--- config.mk ---
export PLATFORM = asap7
export DESIGN_NAME = datapath_sequencer
export DESIGN_NICKNAME = d
export VERILOG_FILES = /design/src/rtl/seq_pkg.sv /design/src/rtl/seq_decoder.sv /design/src/rtl/datapath_sequencer.sv
export SDC_FILE = /design/constraint.sdc
export NUM_CORES = 1
export LEC_CHECK = 0
export ABC_AREA = 1
export ABC_CLOCK_PERIOD_IN_PS = 330
export BUFFER_PORTS_ARGS = -buffer_cell BUFx4_ASAP7_75t_R
export CORE_MARGIN = 3
export CORE_UTILIZATION = 45
export CORNER = BC
export CTS_BUF_LIST = BUFx8_ASAP7_75t_R
export DETAILED_ROUTE_END_ITERATION = 6
export MAX_ROUTING_LAYER = M5
export PLACE_DENSITY = 0.71
export SYNTH_ARGS = -nofsm -noshare
export SYNTH_HDL_FRONTEND = slang
export SYNTH_HIERARCHICAL = 1
export SYNTH_MINIMUM_KEEP_SIZE = 0
export SYNTH_SLANG_ARGS = --single-unit
--- constraint.sdc ---
# times in ps, capacitances in fF
create_clock -name clk -period 330 [get_ports clk]
set_input_delay 33 -clock clk [delete_from_list [all_inputs] [get_ports clk]]
set_output_delay 33 -clock clk [all_outputs]
set_load 1 [all_outputs]
--- src/rtl/seq_pkg.sv ---
// Shared constants for the datapath sequencer: FSM encodings, RV32I decode fields and ALU codes.
package seq_pkg;

  typedef logic [2:0] state_t;

  localparam state_t ST_IDLE = 3'd0;
  localparam state_t ST_REQ  = 3'd1;
  localparam state_t ST_WAIT = 3'd2;
  localparam state_t ST_EXEC = 3'd3;
  localparam state_t ST_HALT = 3'd4;

  localparam logic [6:0] OP_IMM    = 7'b0010011;
  localparam logic [6:0] OP_REG    = 7'b0110011;
  localparam logic [6:0] OP_BRANCH = 7'b1100011;

  localparam logic [2:0] F3_ADD = 3'b000;
  localparam logic [2:0] F3_BEQ = 3'b000;
  localparam logic [2:0] F3_BNE = 3'b001;

  localparam logic [6:0] F7_ADD = 7'b0000000;
  localparam logic [6:0] F7_SUB = 7'b0100000;

  localparam logic [2:0] ALU_ADD = 3'b000;
  localparam logic [2:0] ALU_SUB = 3'b001;

  localparam logic [31:0] EBREAK = 32'h0010_0073;

endpackage

--- src/rtl/seq_decoder.sv ---
// Combinational decoder for the supported RV32I subset (addi, add, sub, beq, bne, ebreak).
// Produces raw control fields; the sequencer gates them to the execute cycle.
module seq_decoder
  import seq_pkg::*;
#(
  parameter int unsigned ADDRESS_WIDTH      = 5,
  parameter int unsigned DATA_WIDTH         = 32,
  parameter int unsigned PC_WIDTH           = 32,
  parameter int unsigned ALU_CONTROL_LENGTH = 3
) (
  input  logic [31:0]                   inst,
  output logic [ADDRESS_WIDTH-1:0]      rs1,
  output logic [ADDRESS_WIDTH-1:0]      rs2,
  output logic [ADDRESS_WIDTH-1:0]      rd,
  output logic                          we,
  output logic                          alu_src,
  output logic [DATA_WIDTH-1:0]         imm_i,
  output logic [PC_WIDTH-1:0]           imm_b,
  output logic [ALU_CONTROL_LENGTH-1:0] alu_ctrl,
  output logic                          is_branch,
  output logic                          is_bne,
  output logic                          is_ebreak,
  output logic                          is_illegal
);

  logic [6:0] opcode;
  logic [2:0] funct3;
  logic [6:0] funct7;
  logic [4:0] rs1_f;
  logic [4:0] rs2_f;
  logic [4:0] rd_f;

  assign opcode = inst[6:0];
  assign funct3 = inst[14:12];
  assign funct7 = inst[31:25];
  assign rs1_f  = inst[19:15];
  assign rs2_f  = inst[24:20];
  assign rd_f   = inst[11:7];

  // Branch offset is computed unconditionally; only used when is_branch is set.
  assign imm_b = PC_WIDTH'($signed({inst[31], inst[7], inst[30:25], inst[11:8], 1'b0}));

  always_comb begin
    rs1        = '0;
    rs2        = '0;
    rd         = '0;
    we         = 1'b0;
    alu_src    = 1'b0;
    imm_i      = '0;
    alu_ctrl   = ALU_CONTROL_LENGTH'(ALU_ADD);
    is_branch  = 1'b0;
    is_bne     = 1'b0;
    is_ebreak  = (inst == EBREAK);
    is_illegal = 1'b0;

    case (opcode)
      OP_IMM: begin
        if (funct3 == F3_ADD) begin
          rs1      = ADDRESS_WIDTH'(rs1_f);
          rd       = ADDRESS_WIDTH'(rd_f);
          alu_src  = 1'b1;
          imm_i    = DATA_WIDTH'($signed(inst[31:20]));
          alu_ctrl = ALU_CONTROL_LENGTH'(ALU_ADD);
          we       = (rd_f != 5'd0);
        end else begin
          is_illegal = 1'b1;
        end
      end
      OP_REG: begin
        if (funct3 == F3_ADD && (funct7 == F7_ADD || funct7 == F7_SUB)) begin
          rs1      = ADDRESS_WIDTH'(rs1_f);
          rs2      = ADDRESS_WIDTH'(rs2_f);
          rd       = ADDRESS_WIDTH'(rd_f);
          alu_ctrl = (funct7 == F7_SUB) ? ALU_CONTROL_LENGTH'(ALU_SUB)
                                        : ALU_CONTROL_LENGTH'(ALU_ADD);
          we       = (rd_f != 5'd0);
        end else begin
          is_illegal = 1'b1;
        end
      end
      OP_BRANCH: begin
        if (funct3 == F3_BEQ || funct3 == F3_BNE) begin
          rs1       = ADDRESS_WIDTH'(rs1_f);
          rs2       = ADDRESS_WIDTH'(rs2_f);
          alu_ctrl  = ALU_CONTROL_LENGTH'(ALU_SUB);
          is_branch = 1'b1;
          is_bne    = (funct3 == F3_BNE);
        end else begin
          is_illegal = 1'b1;
        end
      end
      default: is_illegal = ~is_ebreak;
    endcase
  end

endmodule

--- src/rtl/datapath_sequencer.sv ---
// Multi-cycle control unit: fetches over a valid/ready interface, decodes one instruction,
// drives the register-file/ALU controls for a single execute cycle and tracks PC/retire/halt.
module datapath_sequencer
  import seq_pkg::*;
#(
  parameter int unsigned          PC_WIDTH           = 32,
  parameter logic [PC_WIDTH-1:0]  RESET_PC           = '0,
  parameter int unsigned          ADDRESS_WIDTH      = 5,
  parameter int unsigned          DATA_WIDTH         = 32,
  parameter int unsigned          ALU_CONTROL_LENGTH = 3,
  parameter int unsigned          RETIRE_WIDTH       = 16
) (
  input  logic                          clk,
  input  logic                          rst,
  input  logic                          start,
  output logic                          imem_req_valid,
  input  logic                          imem_req_ready,
  output logic [PC_WIDTH-1:0]           imem_addr,
  input  logic                          imem_rsp_valid,
  input  logic [31:0]                   imem_rsp_data,
  output logic [ADDRESS_WIDTH-1:0]      AD1,
  output logic [ADDRESS_WIDTH-1:0]      AD2,
  output logic [ADDRESS_WIDTH-1:0]      AD3,
  output logic                          WE3,
  output logic                          ALUsrc,
  output logic [DATA_WIDTH-1:0]         ImmOP,
  output logic [ALU_CONTROL_LENGTH-1:0] ALUCtrl,
  input  logic                          EQ,
  output logic [PC_WIDTH-1:0]           pc,
  output logic                          busy,
  output logic                          halted,
  output logic                          illegal,
  output logic [RETIRE_WIDTH-1:0]       retired
);

  state_t                  state_q, state_d;
  logic [PC_WIDTH-1:0]     pc_q, pc_d;
  logic [RETIRE_WIDTH-1:0] retired_q, retired_d;
  logic                    illegal_q, illegal_d;
  logic [31:0]             ir_q, ir_d;

  logic [ADDRESS_WIDTH-1:0]      dec_rs1;
  logic [ADDRESS_WIDTH-1:0]      dec_rs2;
  logic [ADDRESS_WIDTH-1:0]      dec_rd;
  logic                          dec_we;
  logic                          dec_alu_src;
  logic [DATA_WIDTH-1:0]         dec_imm_i;
  logic [PC_WIDTH-1:0]           dec_imm_b;
  logic [ALU_CONTROL_LENGTH-1:0] dec_alu_ctrl;
  logic                          dec_is_branch;
  logic                          dec_is_bne;
  logic                          dec_is_ebreak;
  logic                          dec_is_illegal;

  logic in_exec;
  logic taken;

  seq_decoder #(
    .ADDRESS_WIDTH      (ADDRESS_WIDTH),
    .DATA_WIDTH         (DATA_WIDTH),
    .PC_WIDTH           (PC_WIDTH),
    .ALU_CONTROL_LENGTH (ALU_CONTROL_LENGTH)
  ) u_decoder (
    .inst       (ir_q),
    .rs1        (dec_rs1),
    .rs2        (dec_rs2),
    .rd         (dec_rd),
    .we         (dec_we),
    .alu_src    (dec_alu_src),
    .imm_i      (dec_imm_i),
    .imm_b      (dec_imm_b),
    .alu_ctrl   (dec_alu_ctrl),
    .is_branch  (dec_is_branch),
    .is_bne     (dec_is_bne),
    .is_ebreak  (dec_is_ebreak),
    .is_illegal (dec_is_illegal)
  );

  assign in_exec = (state_q == ST_EXEC);
  // EQ comes straight from the datapath and is only meaningful while the branch operands are driven.
  assign taken   = dec_is_branch & (dec_is_bne ? ~EQ : EQ);

  always_comb begin
    state_d   = state_q;
    pc_d      = pc_q;
    retired_d = retired_q;
    illegal_d = illegal_q;
    ir_d      = ir_q;

    case (state_q)
      ST_IDLE: begin
        if (start) state_d = ST_REQ;
      end
      ST_REQ: begin
        if (imem_req_ready) state_d = ST_WAIT;
      end
      ST_WAIT: begin
        if (imem_rsp_valid) begin
          ir_d    = imem_rsp_data;
          state_d = ST_EXEC;
        end
      end
      ST_EXEC: begin
        if (dec_is_illegal) begin
          illegal_d = 1'b1;
          state_d   = ST_HALT;
        end else if (dec_is_ebreak) begin
          retired_d = retired_q + RETIRE_WIDTH'(1);
          state_d   = ST_HALT;
        end else begin
          pc_d      = taken ? pc_q + dec_imm_b : pc_q + PC_WIDTH'(4);
          retired_d = retired_q + RETIRE_WIDTH'(1);
          state_d   = ST_REQ;
        end
      end
      ST_HALT: begin
        state_d = ST_HALT;
      end
      default: begin
        state_d = ST_IDLE;
      end
    endcase
  end

  always_ff @(posedge clk) begin
    if (rst) begin
      state_q   <= ST_IDLE;
      pc_q      <= RESET_PC;
      retired_q <= '0;
      illegal_q <= 1'b0;
      ir_q      <= '0;
    end else begin
      state_q   <= state_d;
      pc_q      <= pc_d;
      retired_q <= retired_d;
      illegal_q <= illegal_d;
      ir_q      <= ir_d;
    end
  end

  always_comb begin
    AD1     = '0;
    AD2     = '0;
    AD3     = '0;
    WE3     = 1'b0;
    ALUsrc  = 1'b0;
    ImmOP   = '0;
    ALUCtrl = ALU_CONTROL_LENGTH'(ALU_ADD);
    if (in_exec) begin
      AD1     = dec_rs1;
      AD2     = dec_rs2;
      AD3     = dec_rd;
      WE3     = dec_we;
      ALUsrc  = dec_alu_src;
      ImmOP   = dec_imm_i;
      ALUCtrl = dec_alu_ctrl;
    end
  end

  assign imem_req_valid = (state_q == ST_REQ);
  assign imem_addr      = pc_q;
  assign pc             = pc_q;
  assign busy           = (state_q == ST_REQ) || (state_q == ST_WAIT) || in_exec;
  assign halted         = (state_q == ST_HALT);
  assign illegal        = illegal_q;
  assign retired        = retired_q;

endmodule

==> impl_metrics.tcl, run 1 <==
set metrics [dict create \
    grt_pass1_vias 10200 \
    rows 66 \
    synth_top_area_cell "DFFHQNx1" \
    fin_crit_ps 318 \
    cp_data_required_time_ps 367 \
    grt_pass1_wl_mm 5.69 \
    p_sw_mw 0.563 \
    dieArea_sq_um 590 \
    cts_buffers 9 \
    track_usage_pct 9.82 \
    ys_ff_latch 84 \
    hold_buffers 0 \
    drcViolationCount 0 \
    ys.flop_type "DFFHQNx1" \
    wl_m4_microns 356 \
    grt_max_degree 63 \
    die_y_microns 24.3 \
    powerDensity_nw_per_um2 8490 \
    synthesis.area_sq_um 151 \
    slew_viol_final 0 \
    cp-end-kind "flop" \
    synthCells 1394 \
    status "completed" \
    reg2reg_depth 13 \
    critPathLaunchType "flop" \
    io_pins 174 \
    leakage_nw 114 \
    die_x_microns 24.3 \
    grt_overflow 0 \
    num_vias 10900 \
    synth.area.top_cells "DFFHQNx1 16%, AOI21x1 10%, NAND2x1 9.4%, OAI21x1 9.1%, NOR2x1 7.8%" \
    fin_setup_tns_ps 0 \
    initial_core_util_pct 46.3 \
    p_clk_share_pct 23.1 \
    cts.sinks 84 \
    cts_resized 0 \
    dp_hpwl_mm 3.14 \
    maxCapViolations 0 \
    cts_max_path_buffers 2 \
    finalClockSkew_ps 4.17 \
    routed_wl_mm 3.71 \
    synth_area_per_cell_sq_um 0.108 \
    port_buffers 171 \
    clk_latency_ps 45 \
    worst-path-max-fanout 12 \
    seq_area_frac_synth_pct 16.3 \
    tritoncts "built" \
    wl_m3_mm 1.88 \
    synthTopCellsByCount "181 x INVx1, 161 x NAND2x1, 135 x NOR2x1" \
    worstMarginPinSlew_ps 214 \
    netlist.area_leader.share_pct 16.3 \
    synth_cell_types 46 \
    min_period_over_period_pct 96.5 \
    dr.pass1.iters 4 \
    place_ws_ps 2.81 \
    area_delta_synth_final_pct 10.1 \
    gp_congestion 0.657 \
    drtAntennaViolNets 0 \
    holdPathStages 2 \
    drt-m2-wl_mm 1.35 \
    cts_max_level 3 \
    power_mw 1.41 \
    cts-root-buf "BUFx8" \
    hold_class "in2reg" \
    seq_power_share_pct 34.1 \
    swShare_pct 40.0 \
    p_comb_share_pct 42.8 \
    ir_drop_mv 4.07 \
    yosys_warnings 33 \
    avgViaCountPerCell 6.87 \
    synthArstFlopShare_pct 0 \
    n_antenna_cell 0 \
    cts_setup_buffers 0 \
    setup_viol 0 \
    fmax_mhz 3140 \
    slew_headroom_pct 33.1 \
    synth.most_common_cell "INVx1" \
    p_int_mw 0.844 \
    wl_per_cell_microns 2.33 \
    nets 1492 \
    path_class "reg2reg" \
    clk_pin_slew_ps 18 \
    rsz0062_at_grt "false" \
    drive_above_1_share_pct 35.3 \
    layout_setup_ws_ps 11.6 \
    arrival_ps 355 \
    coreArea_sq_um 325 \
    drtIter0Drc 219 \
    hold_violations 0 \
]
[final timing paths]
kind	start	endpoint	slack [ps]
setup / recovery	ir_q[29]	imem_addr[5]	12
hold reg to reg	imem_addr[1]	imem_addr[1]	37
hold / removal	imem_rsp_data[0]	ir_q[0]	12
setup reg to reg	ir_q[29]	imem_addr[5]	12
[per-stage QoR]
stage               hold WS, ps  instance area [sq um]  instances  utilization, %
finish                     11.8                    166       1590            51.0
global route               9.14                    166       1590            51.0
CTS                        8.01                    166       1590            51.0
detailed placement         36.4                    162       1574            49.9
global placement           36.7                    162       1574            49.9
floorplan                  35.1                    151       1396               -
[cell usage in the layout (no fill, tap or decap), types with 3 or more instances in the layout]
cell type     instances
AND2x2               84
AND3x1               23
AND4x1                6
AO21x1               62
AOI21x1             131
BUFx3                15
BUFx4               171
BUFx6f                6
BUFx8                 9
CKINVDCx5p33          3
DFFHQNx1             84
INVx1               179
INVx2                20
INVx3                 3
NAND2x1             161
NAND2x2              35
NAND3x1              12
NOR2x1              135
NOR2x2               21
NOR3x1               16
OA211x2              39
OA21x2               24
OAI21x1             118
OR2x2                 4
TIELOx1               3
XNOR2x1               3
XNOR2x2              27
XOR2x2               38
[state kept, by name, summed over array words and instances, names as in the netlist]
register   count
retired       16
illegal        1
ir_q          32
state_q        3
imem_addr     32
[final cells by class]
cell class | instances | area [sq um]
fill | 1741 | 159
multi-input combinational | 958 | 105
sequential | 84 | 24.5
timing repair buffer | 193 | 19.8
inverter | 204 | 9.43
tap | 132 | 3.85
clock inverter | 7 | 1.84
clock buffer | 9 | 1.57
tie | 3 | 0.131
[layer usage]
metal  track usage (%)  part of all wire (%)
M2                15.3                    36
M3                16.1                    51
M4                3.21                   9.6
M5                1.80                   3.4
M6                   -                     0
M7                   -                     0
[worst max-delay path, stage by stage, from the launching register on]
cell	delay (ps)
DFFHQNx1	41
INVx1	13
NOR2x1	17
NAND3x1	22
NOR2x1	19
AOI21x1	14
NAND2x1	9
NOR2x1	18
OR2x2	22
NOR2x1	24
AND2x2	40
INVx3	24
OA211x2	24
OA211x2	19
[kinds of logic after synthesis]
group,count (synthesis),synth area share (%)
adders and majority gates,1,0.136
AOI/OAI and AO/OA,380,28.2
and+or+nand+nor,508,33.8
DFF,84,16.3
buffers and inverters,351,14.2
other,1,0.0290
xor gates and xnor gates,69,7.39
[power by group through the flow]
stage	clock network (mW)	logic, mW	registers (mW)
3_3_place_gp	0	0.591	0.493
4_1_cts	0.329	0.597	0.480
3_5_place_dp	0	0.594	0.494
5_1_grt	0.340	0.627	0.482
2_1_floorplan	0	0.543	0.491
6_report	0.326	0.602	0.480
Note: power is estimated with default switching activity, not from simulation.
==> run 2: changes to the inputs <==
CORE_UTILIZATION = 54   (was 45)
CTS_BUF_LIST = not set   (was BUFx8_ASAP7_75t_R)
PLACE_DENSITY = 0.82   (was 0.71)
==> run 2 against run 1 <==
  * Sequential cell count is the same
  * Utilization is 9.9 points higher
  * Register-to-register slack gained 4 ps
  * Highest routed layer unchanged
  * Critical path depth rose by 2
  * Design area shrank 1.1%
  * Largest cell class unchanged
  * Die area decreased by 13%
  * Largest power group unchanged
  * Sequential share of layout area increased by 0.16 points
==> impl_metrics.tcl, run 2 (synthesis results as in run 1) <==
set metrics [dict create \
    status "completed" \
    min_period_over_period_pct 95.2 \
    clk_pin_slew_ps 24 \
    clk_latency_ps 51 \
    whs_ps 4.81 \
    critPathTopFamily "simple AND/OR/NAND/NOR gates" \
    cp_slowest_cell "DFFHQNx1" \
    initial_core_util_pct 55.9 \
    wl_m4_microns 397 \
    port_buffers 171 \
    cp-end-kind "flop" \
    worst-path-max-fanout 8 \
    track_usage_pct 10.8 \
    drtAntennaViolNets 0 \
    area_delta_synth_final_pct 8.89 \
    grt_max_degree 57 \
    whs_endpoint "ir_q[28]" \
    dp_hpwl_mm 3.03 \
    critical_path.cell_chain "INVx1 > INVx1 > NAND3x1 > NOR2x1 > AOI21x1 > NAND2x1 > NOR2x1 > NOR2x2 > NAND2x2 > NOR2x1 > AND3x1 > NAND2x1 > NOR2x1 > AND2x2 > NOR2x2" \
    wl_m3_mm 1.82 \
    hold_buffers 0 \
    min_from "imem_rsp_data[28]" \
    cts_setup_buffers 0 \
    crit_top_cell "NOR2x1" \
    dieArea_sq_um 515 \
    gp_congestion 0.700 \
    finalClockSkew_ps 4.16 \
    fill_cells 1457 \
    cp.depth 15 \
    cp_data_required_time_ps 372 \
    powerDensity_nw_per_um2 8300 \
    fin_crit_ps 314 \
    routed_wl_mm 3.59 \
    tritoncts "built" \
    cts_resized 0 \
    worstMarginPinSlew_ps 118 \
    die_x_microns 22.7 \
    grt_overflow 0 \
    cts-root-buf "BUFx4" \
    maxCapViolations 0 \
    p_int_mw 0.810 \
    cts_max_path_buffers 2 \
    slew_viol_final 0 \
    most-common-layout-cells "180 x INVx1, 180 x BUFx4, 161 x NAND2x1" \
    arrival_ps 356 \
    drive_above_1_share_pct 35.3 \
    avgViaCountPerCell 6.96 \
    grt_pass1_wl_mm 5.47 \
    leakage_nw 113 \
    grt_pass1_vias 10300 \
    reg2reg_to "retired[7]" \
    drtIter0Drc 141 \
    critPathLaunchType "flop" \
    p_clk_share_pct 21.3 \
    num_vias 11000 \
    ir_drop_mv 3.20 \
    io_pins 174 \
    drcViolationCount 0 \
    nets 1492 \
    wl_per_cell_microns 2.27 \
    n_antenna_cell 0 \
    reg2reg_from "ir_q[26]" \
    fin_setup_tns_ps 0 \
    path_class "reg2reg" \
    hold_violations 0 \
    drt-m2-wl_mm 1.22 \
    fmax_mhz 3180 \
    die_y_microns 22.7 \
    coreArea_sq_um 269 \
    r2r_slack_ps 16 \
    rsz0062_at_grt "false" \
    swShare_pct 40.5 \
    cts_max_level 3 \
    hold_class "in2reg" \
    p_comb_share_pct 43.6 \
    cp_slowest_stage_delay_ps 42 \
    path_buf_inv 2 \
    reg2reg_depth 15 \
    seq_power_share_pct 35.1 \
    p_sw_mw 0.551 \
    slew_headroom_pct 63.1 \
    setup_viol 0 \
    cts_buffers 9 \
    holdPathStages 2 \
    rows 60 \
    cts.sinks 84 \
    dr.pass1.iters 4 \
]
[run 2: changes by cell type in the layout (fill, tap and decap cells not counted), sizes merged]
cell     before  now
BUF         202  203
CKINVDC       5    1
INV         206  209
[run 2: metal layers]
layer	part of all wire (%)	track usage [%]	up-vias
M7	0	-	-
M6	0	-	0
M5	4.0	2.20	0
M4	11	3.47	129
M3	51	17.9	534
M2	34	16.3	5880
M1	-	-	4441
[run 2: worst max-delay path by stage]
stage	slack (ps)	endpoint	startpoint
after global placement	24	retired[7]	ir_q[26]
after CTS	4	ImmOP[13]	ir_q[6]
after floorplan	6	retired[7]	ir_q[31]
after detailed placement	19	retired[7]	ir_q[26]
final	16	retired[7]	ir_q[26]
after global routing	4	retired[7]	ir_q[26]
[run 2: area by class of cell]
class                      count  area (sq um)  area share, %
tap                          120          3.50           2.13
clock buffer                  10          1.36          0.827
timing repair buffer         193          19.5           11.9
tie                            3         0.131         0.0800
sequential                    84          24.5           14.9
multi-input combinational    958           105           63.9
clock inverter                 6         0.831          0.507
inverter                     204          9.40           5.73
[run 2: per-stage QoR]
stage	setup WS, ps	power [mW]	util [%]	std cells	area (sq um)
2_1_floorplan	6.13	1.03	-	1396	151
5_1_grt	4.46	1.40	60.9	1578	164
3_3_place_gp	24.4	1.08	60.0	1562	162
4_1_cts	3.54	1.36	60.8	1578	164
6_report	15.7	1.36	60.9	1578	164
3_5_place_dp	18.6	1.08	60.0	1562	162
[run 2: power by group through the flow]
stage	logic, mW	clock network (mW)	registers, mW
floorplan	0.543	0	0.491
global placement	0.584	0	0.494
detailed placement	0.590	0	0.494
CTS	0.592	0.293	0.478
global route	0.618	0.302	0.480
finish	0.593	0.290	0.478
==> run 3: changes to the inputs <==
HOLD_SLACK_MARGIN = 12.0   (was not set)
==> run 3 against run 2 <==
  * Worst setup slack better by 0.082 ps
  * Via count up 1.1%
  * Highest routed layer unchanged
  * Register-to-register slack about the same
  * Count of clock-buffer cells in the layout unchanged
  * Die area unchanged
  * Worst hold slack better by 9.9 ps
  * First-iteration DRC count down 9.2%
  * Sequential share of layout area down 0.21 points
  * Clock skew up 0.36 ps
  * Total power up 0.74%
  * Maximum frequency about the same
==> impl_metrics.tcl, run 3 (synthesis results as in run 1) <==
set metrics [dict create \
    dr.pass1.iters 4 \
    p_sw_mw 0.555 \
    die_x_microns 22.7 \
    track_usage_pct 10.9 \
    routed_wl_mm 3.62 \
    clk_pin_slew_ps 24 \
    place_area_sq_um 162 \
    drcViolationCount 0 \
    arrival_ps 356 \
    fin_setup_tns_ps 0 \
    finalClockSkew_ps 4.51 \
    cp_slowest_stage_delay_ps 42 \
    whs_endpoint "retired[10]" \
    final_cell_area_sq_um 166 \
    cts_max_path_buffers 2 \
    swShare_pct 40.4 \
    hold_violations 0 \
    p_int_mw 0.817 \
    cp_data_required_time_ps 372 \
    cts-root-buf "BUFx4" \
    fin_crit_ps 314 \
    critPathLaunchType "flop" \
    grt_max_degree 57 \
    rows 60 \
    io_pins 174 \
    slew_headroom_pct 60.9 \
    area_delta_synth_final_pct 10.4 \
    path_buf_inv 2 \
    dp_hpwl_mm 3.03 \
    grt_pass1_vias 10500 \
    cts_setup_buffers 0 \
    fmax_mhz 3180 \
    r2r_slack_ps 16 \
    cp_slowest_cell "DFFHQNx1" \
    cp-end-kind "flop" \
    rsz0062_at_grt "false" \
    cts_max_level 3 \
    worst-path-max-fanout 8 \
    min_from "rst" \
    avgViaCountPerCell 6.90 \
    setup_viol 0 \
    p_clk_share_pct 21.2 \
    clk_latency_ps 51 \
    drive_above_1_share_pct 36.6 \
    port_buffers 171 \
    critPathTopFamily "simple AND/OR/NAND/NOR gates" \
    reg2reg_to "retired[7]" \
    initial_core_util_pct 55.9 \
    gp_congestion 0.700 \
    wl_per_cell_microns 2.25 \
    dieArea_sq_um 515 \
    grt_pass1_wl_mm 5.54 \
    hold_class "in2reg" \
    tritoncts "built" \
    status "completed" \
    leakage_nw 114 \
    nets 1524 \
    reg2reg_from "ir_q[26]" \
    maxCapViolations 0 \
    seq_power_share_pct 34.9 \
    holdPathStages 2 \
    crit_top_cell "NOR2x1" \
    drtAntennaViolNets 0 \
    reg2reg_depth 15 \
    most-common-layout-cells "180 x INVx1, 180 x BUFx4, 161 x NAND2x1" \
    slew_viol_final 0 \
    p_comb_share_pct 44.0 \
    cts.sinks 84 \
    powerDensity_nw_per_um2 8240 \
    path_class "reg2reg" \
    coreArea_sq_um 269 \
    n_antenna_cell 0 \
    num_vias 11100 \
    min_period_over_period_pct 95.2 \
    critical_path.cell_chain "INVx1 > INVx1 > NAND3x1 > NOR2x1 > AOI21x1 > NAND2x1 > NOR2x1 > NOR2x2 > NAND2x2 > NOR2x1 > AND3x1 > NAND2x1 > NOR2x1 > AND2x2 > NOR2x2" \
    die_y_microns 22.7 \
    worstMarginPinSlew_ps 125 \
    ir_drop_mv 3.20 \
    grt_overflow 0 \
    cts_buffers 9 \
    drtIter0Drc 128 \
]
[run 3: how the worst max path moves through the flow]
| stage | startpoint | end | slack (ps) | cells past startpoint |
|---|---|---|---|---|
| 6_report | ir_q[26] | retired[7] | 16 | 15 |
| 5_1_grt | ir_q[26] | retired[7] | 4 | 15 |
| 4_1_cts | ir_q[6] | ImmOP[13] | 4 | 10 |
| 3_5_place_dp | ir_q[26] | retired[7] | 19 | 15 |
| 3_3_place_gp | ir_q[26] | retired[7] | 24 | 15 |
| 2_1_floorplan | ir_q[31] | retired[7] | 6 | 15 |
[run 3: stage by stage]
step	setup slack, ps	util (%)	hold WS [ps]	std cells	total power [mW]
6_report	15.8	61.7	14.7	1610	1.37
5_1_grt	4.46	61.7	13.9	1610	1.41
4_1_cts	3.54	61.7	13.2	1610	1.37
3_5_place_dp	18.6	60.0	36.4	1562	1.08
3_3_place_gp	24.4	60.0	36.0	1562	1.08
2_1_floorplan	6.13	-	35.1	1396	1.03
[run 3: what timing repair did]
| action | 4_1_cts | 5_1_grt |
|---|---|---|
| endpoints found under the setup margin | 0 | 21 |
| resized for setup | 0 | 2 |
| hold endpoints to repair | 32 | 0 |
| hold buffers | 32 | 0 |
[run 3: worst register-to-register path, delay by kind of cell (launching register included)]
kind / cells / stage delay (ps)
AND/OR/NAND/NOR: 12 / 210
flip-flops: 1 / 42
buffers and inverters: 2 / 39
AO/OA/AOI/OAI: 1 / 15
[run 3: layout make-up]
type	instances	area, sq um
clock buffers	10	1.36
clock inverters	6	0.831
fillers	1429	103
inverters	204	9.40
multi-input cells	958	105
flip-flops and latches	84	24.5
well taps	120	3.50
tie cells	3	0.131
repair buffers	225	21.9
[run 3: power groups by stage]
stage	clock network (mW)	logic [mW]	registers, mW
4_1_cts	0.293	0.601	0.478
3_5_place_dp	0	0.590	0.494
6_report	0.290	0.603	0.478
2_1_floorplan	0	0.543	0.491
5_1_grt	0.302	0.627	0.480
3_3_place_gp	0	0.584	0.494
[run 3: metal layers]
metal  GRT usage, %  vias to the layer above  wire length [microns]
M7                -                        -                      0
M6                -                        0                      0
M5             2.14                        0                    137
M4             3.58                      122                    405
M3             18.3                      552                   1850
M2             16.3                     5927                   1230
M1                -                     4505                      -
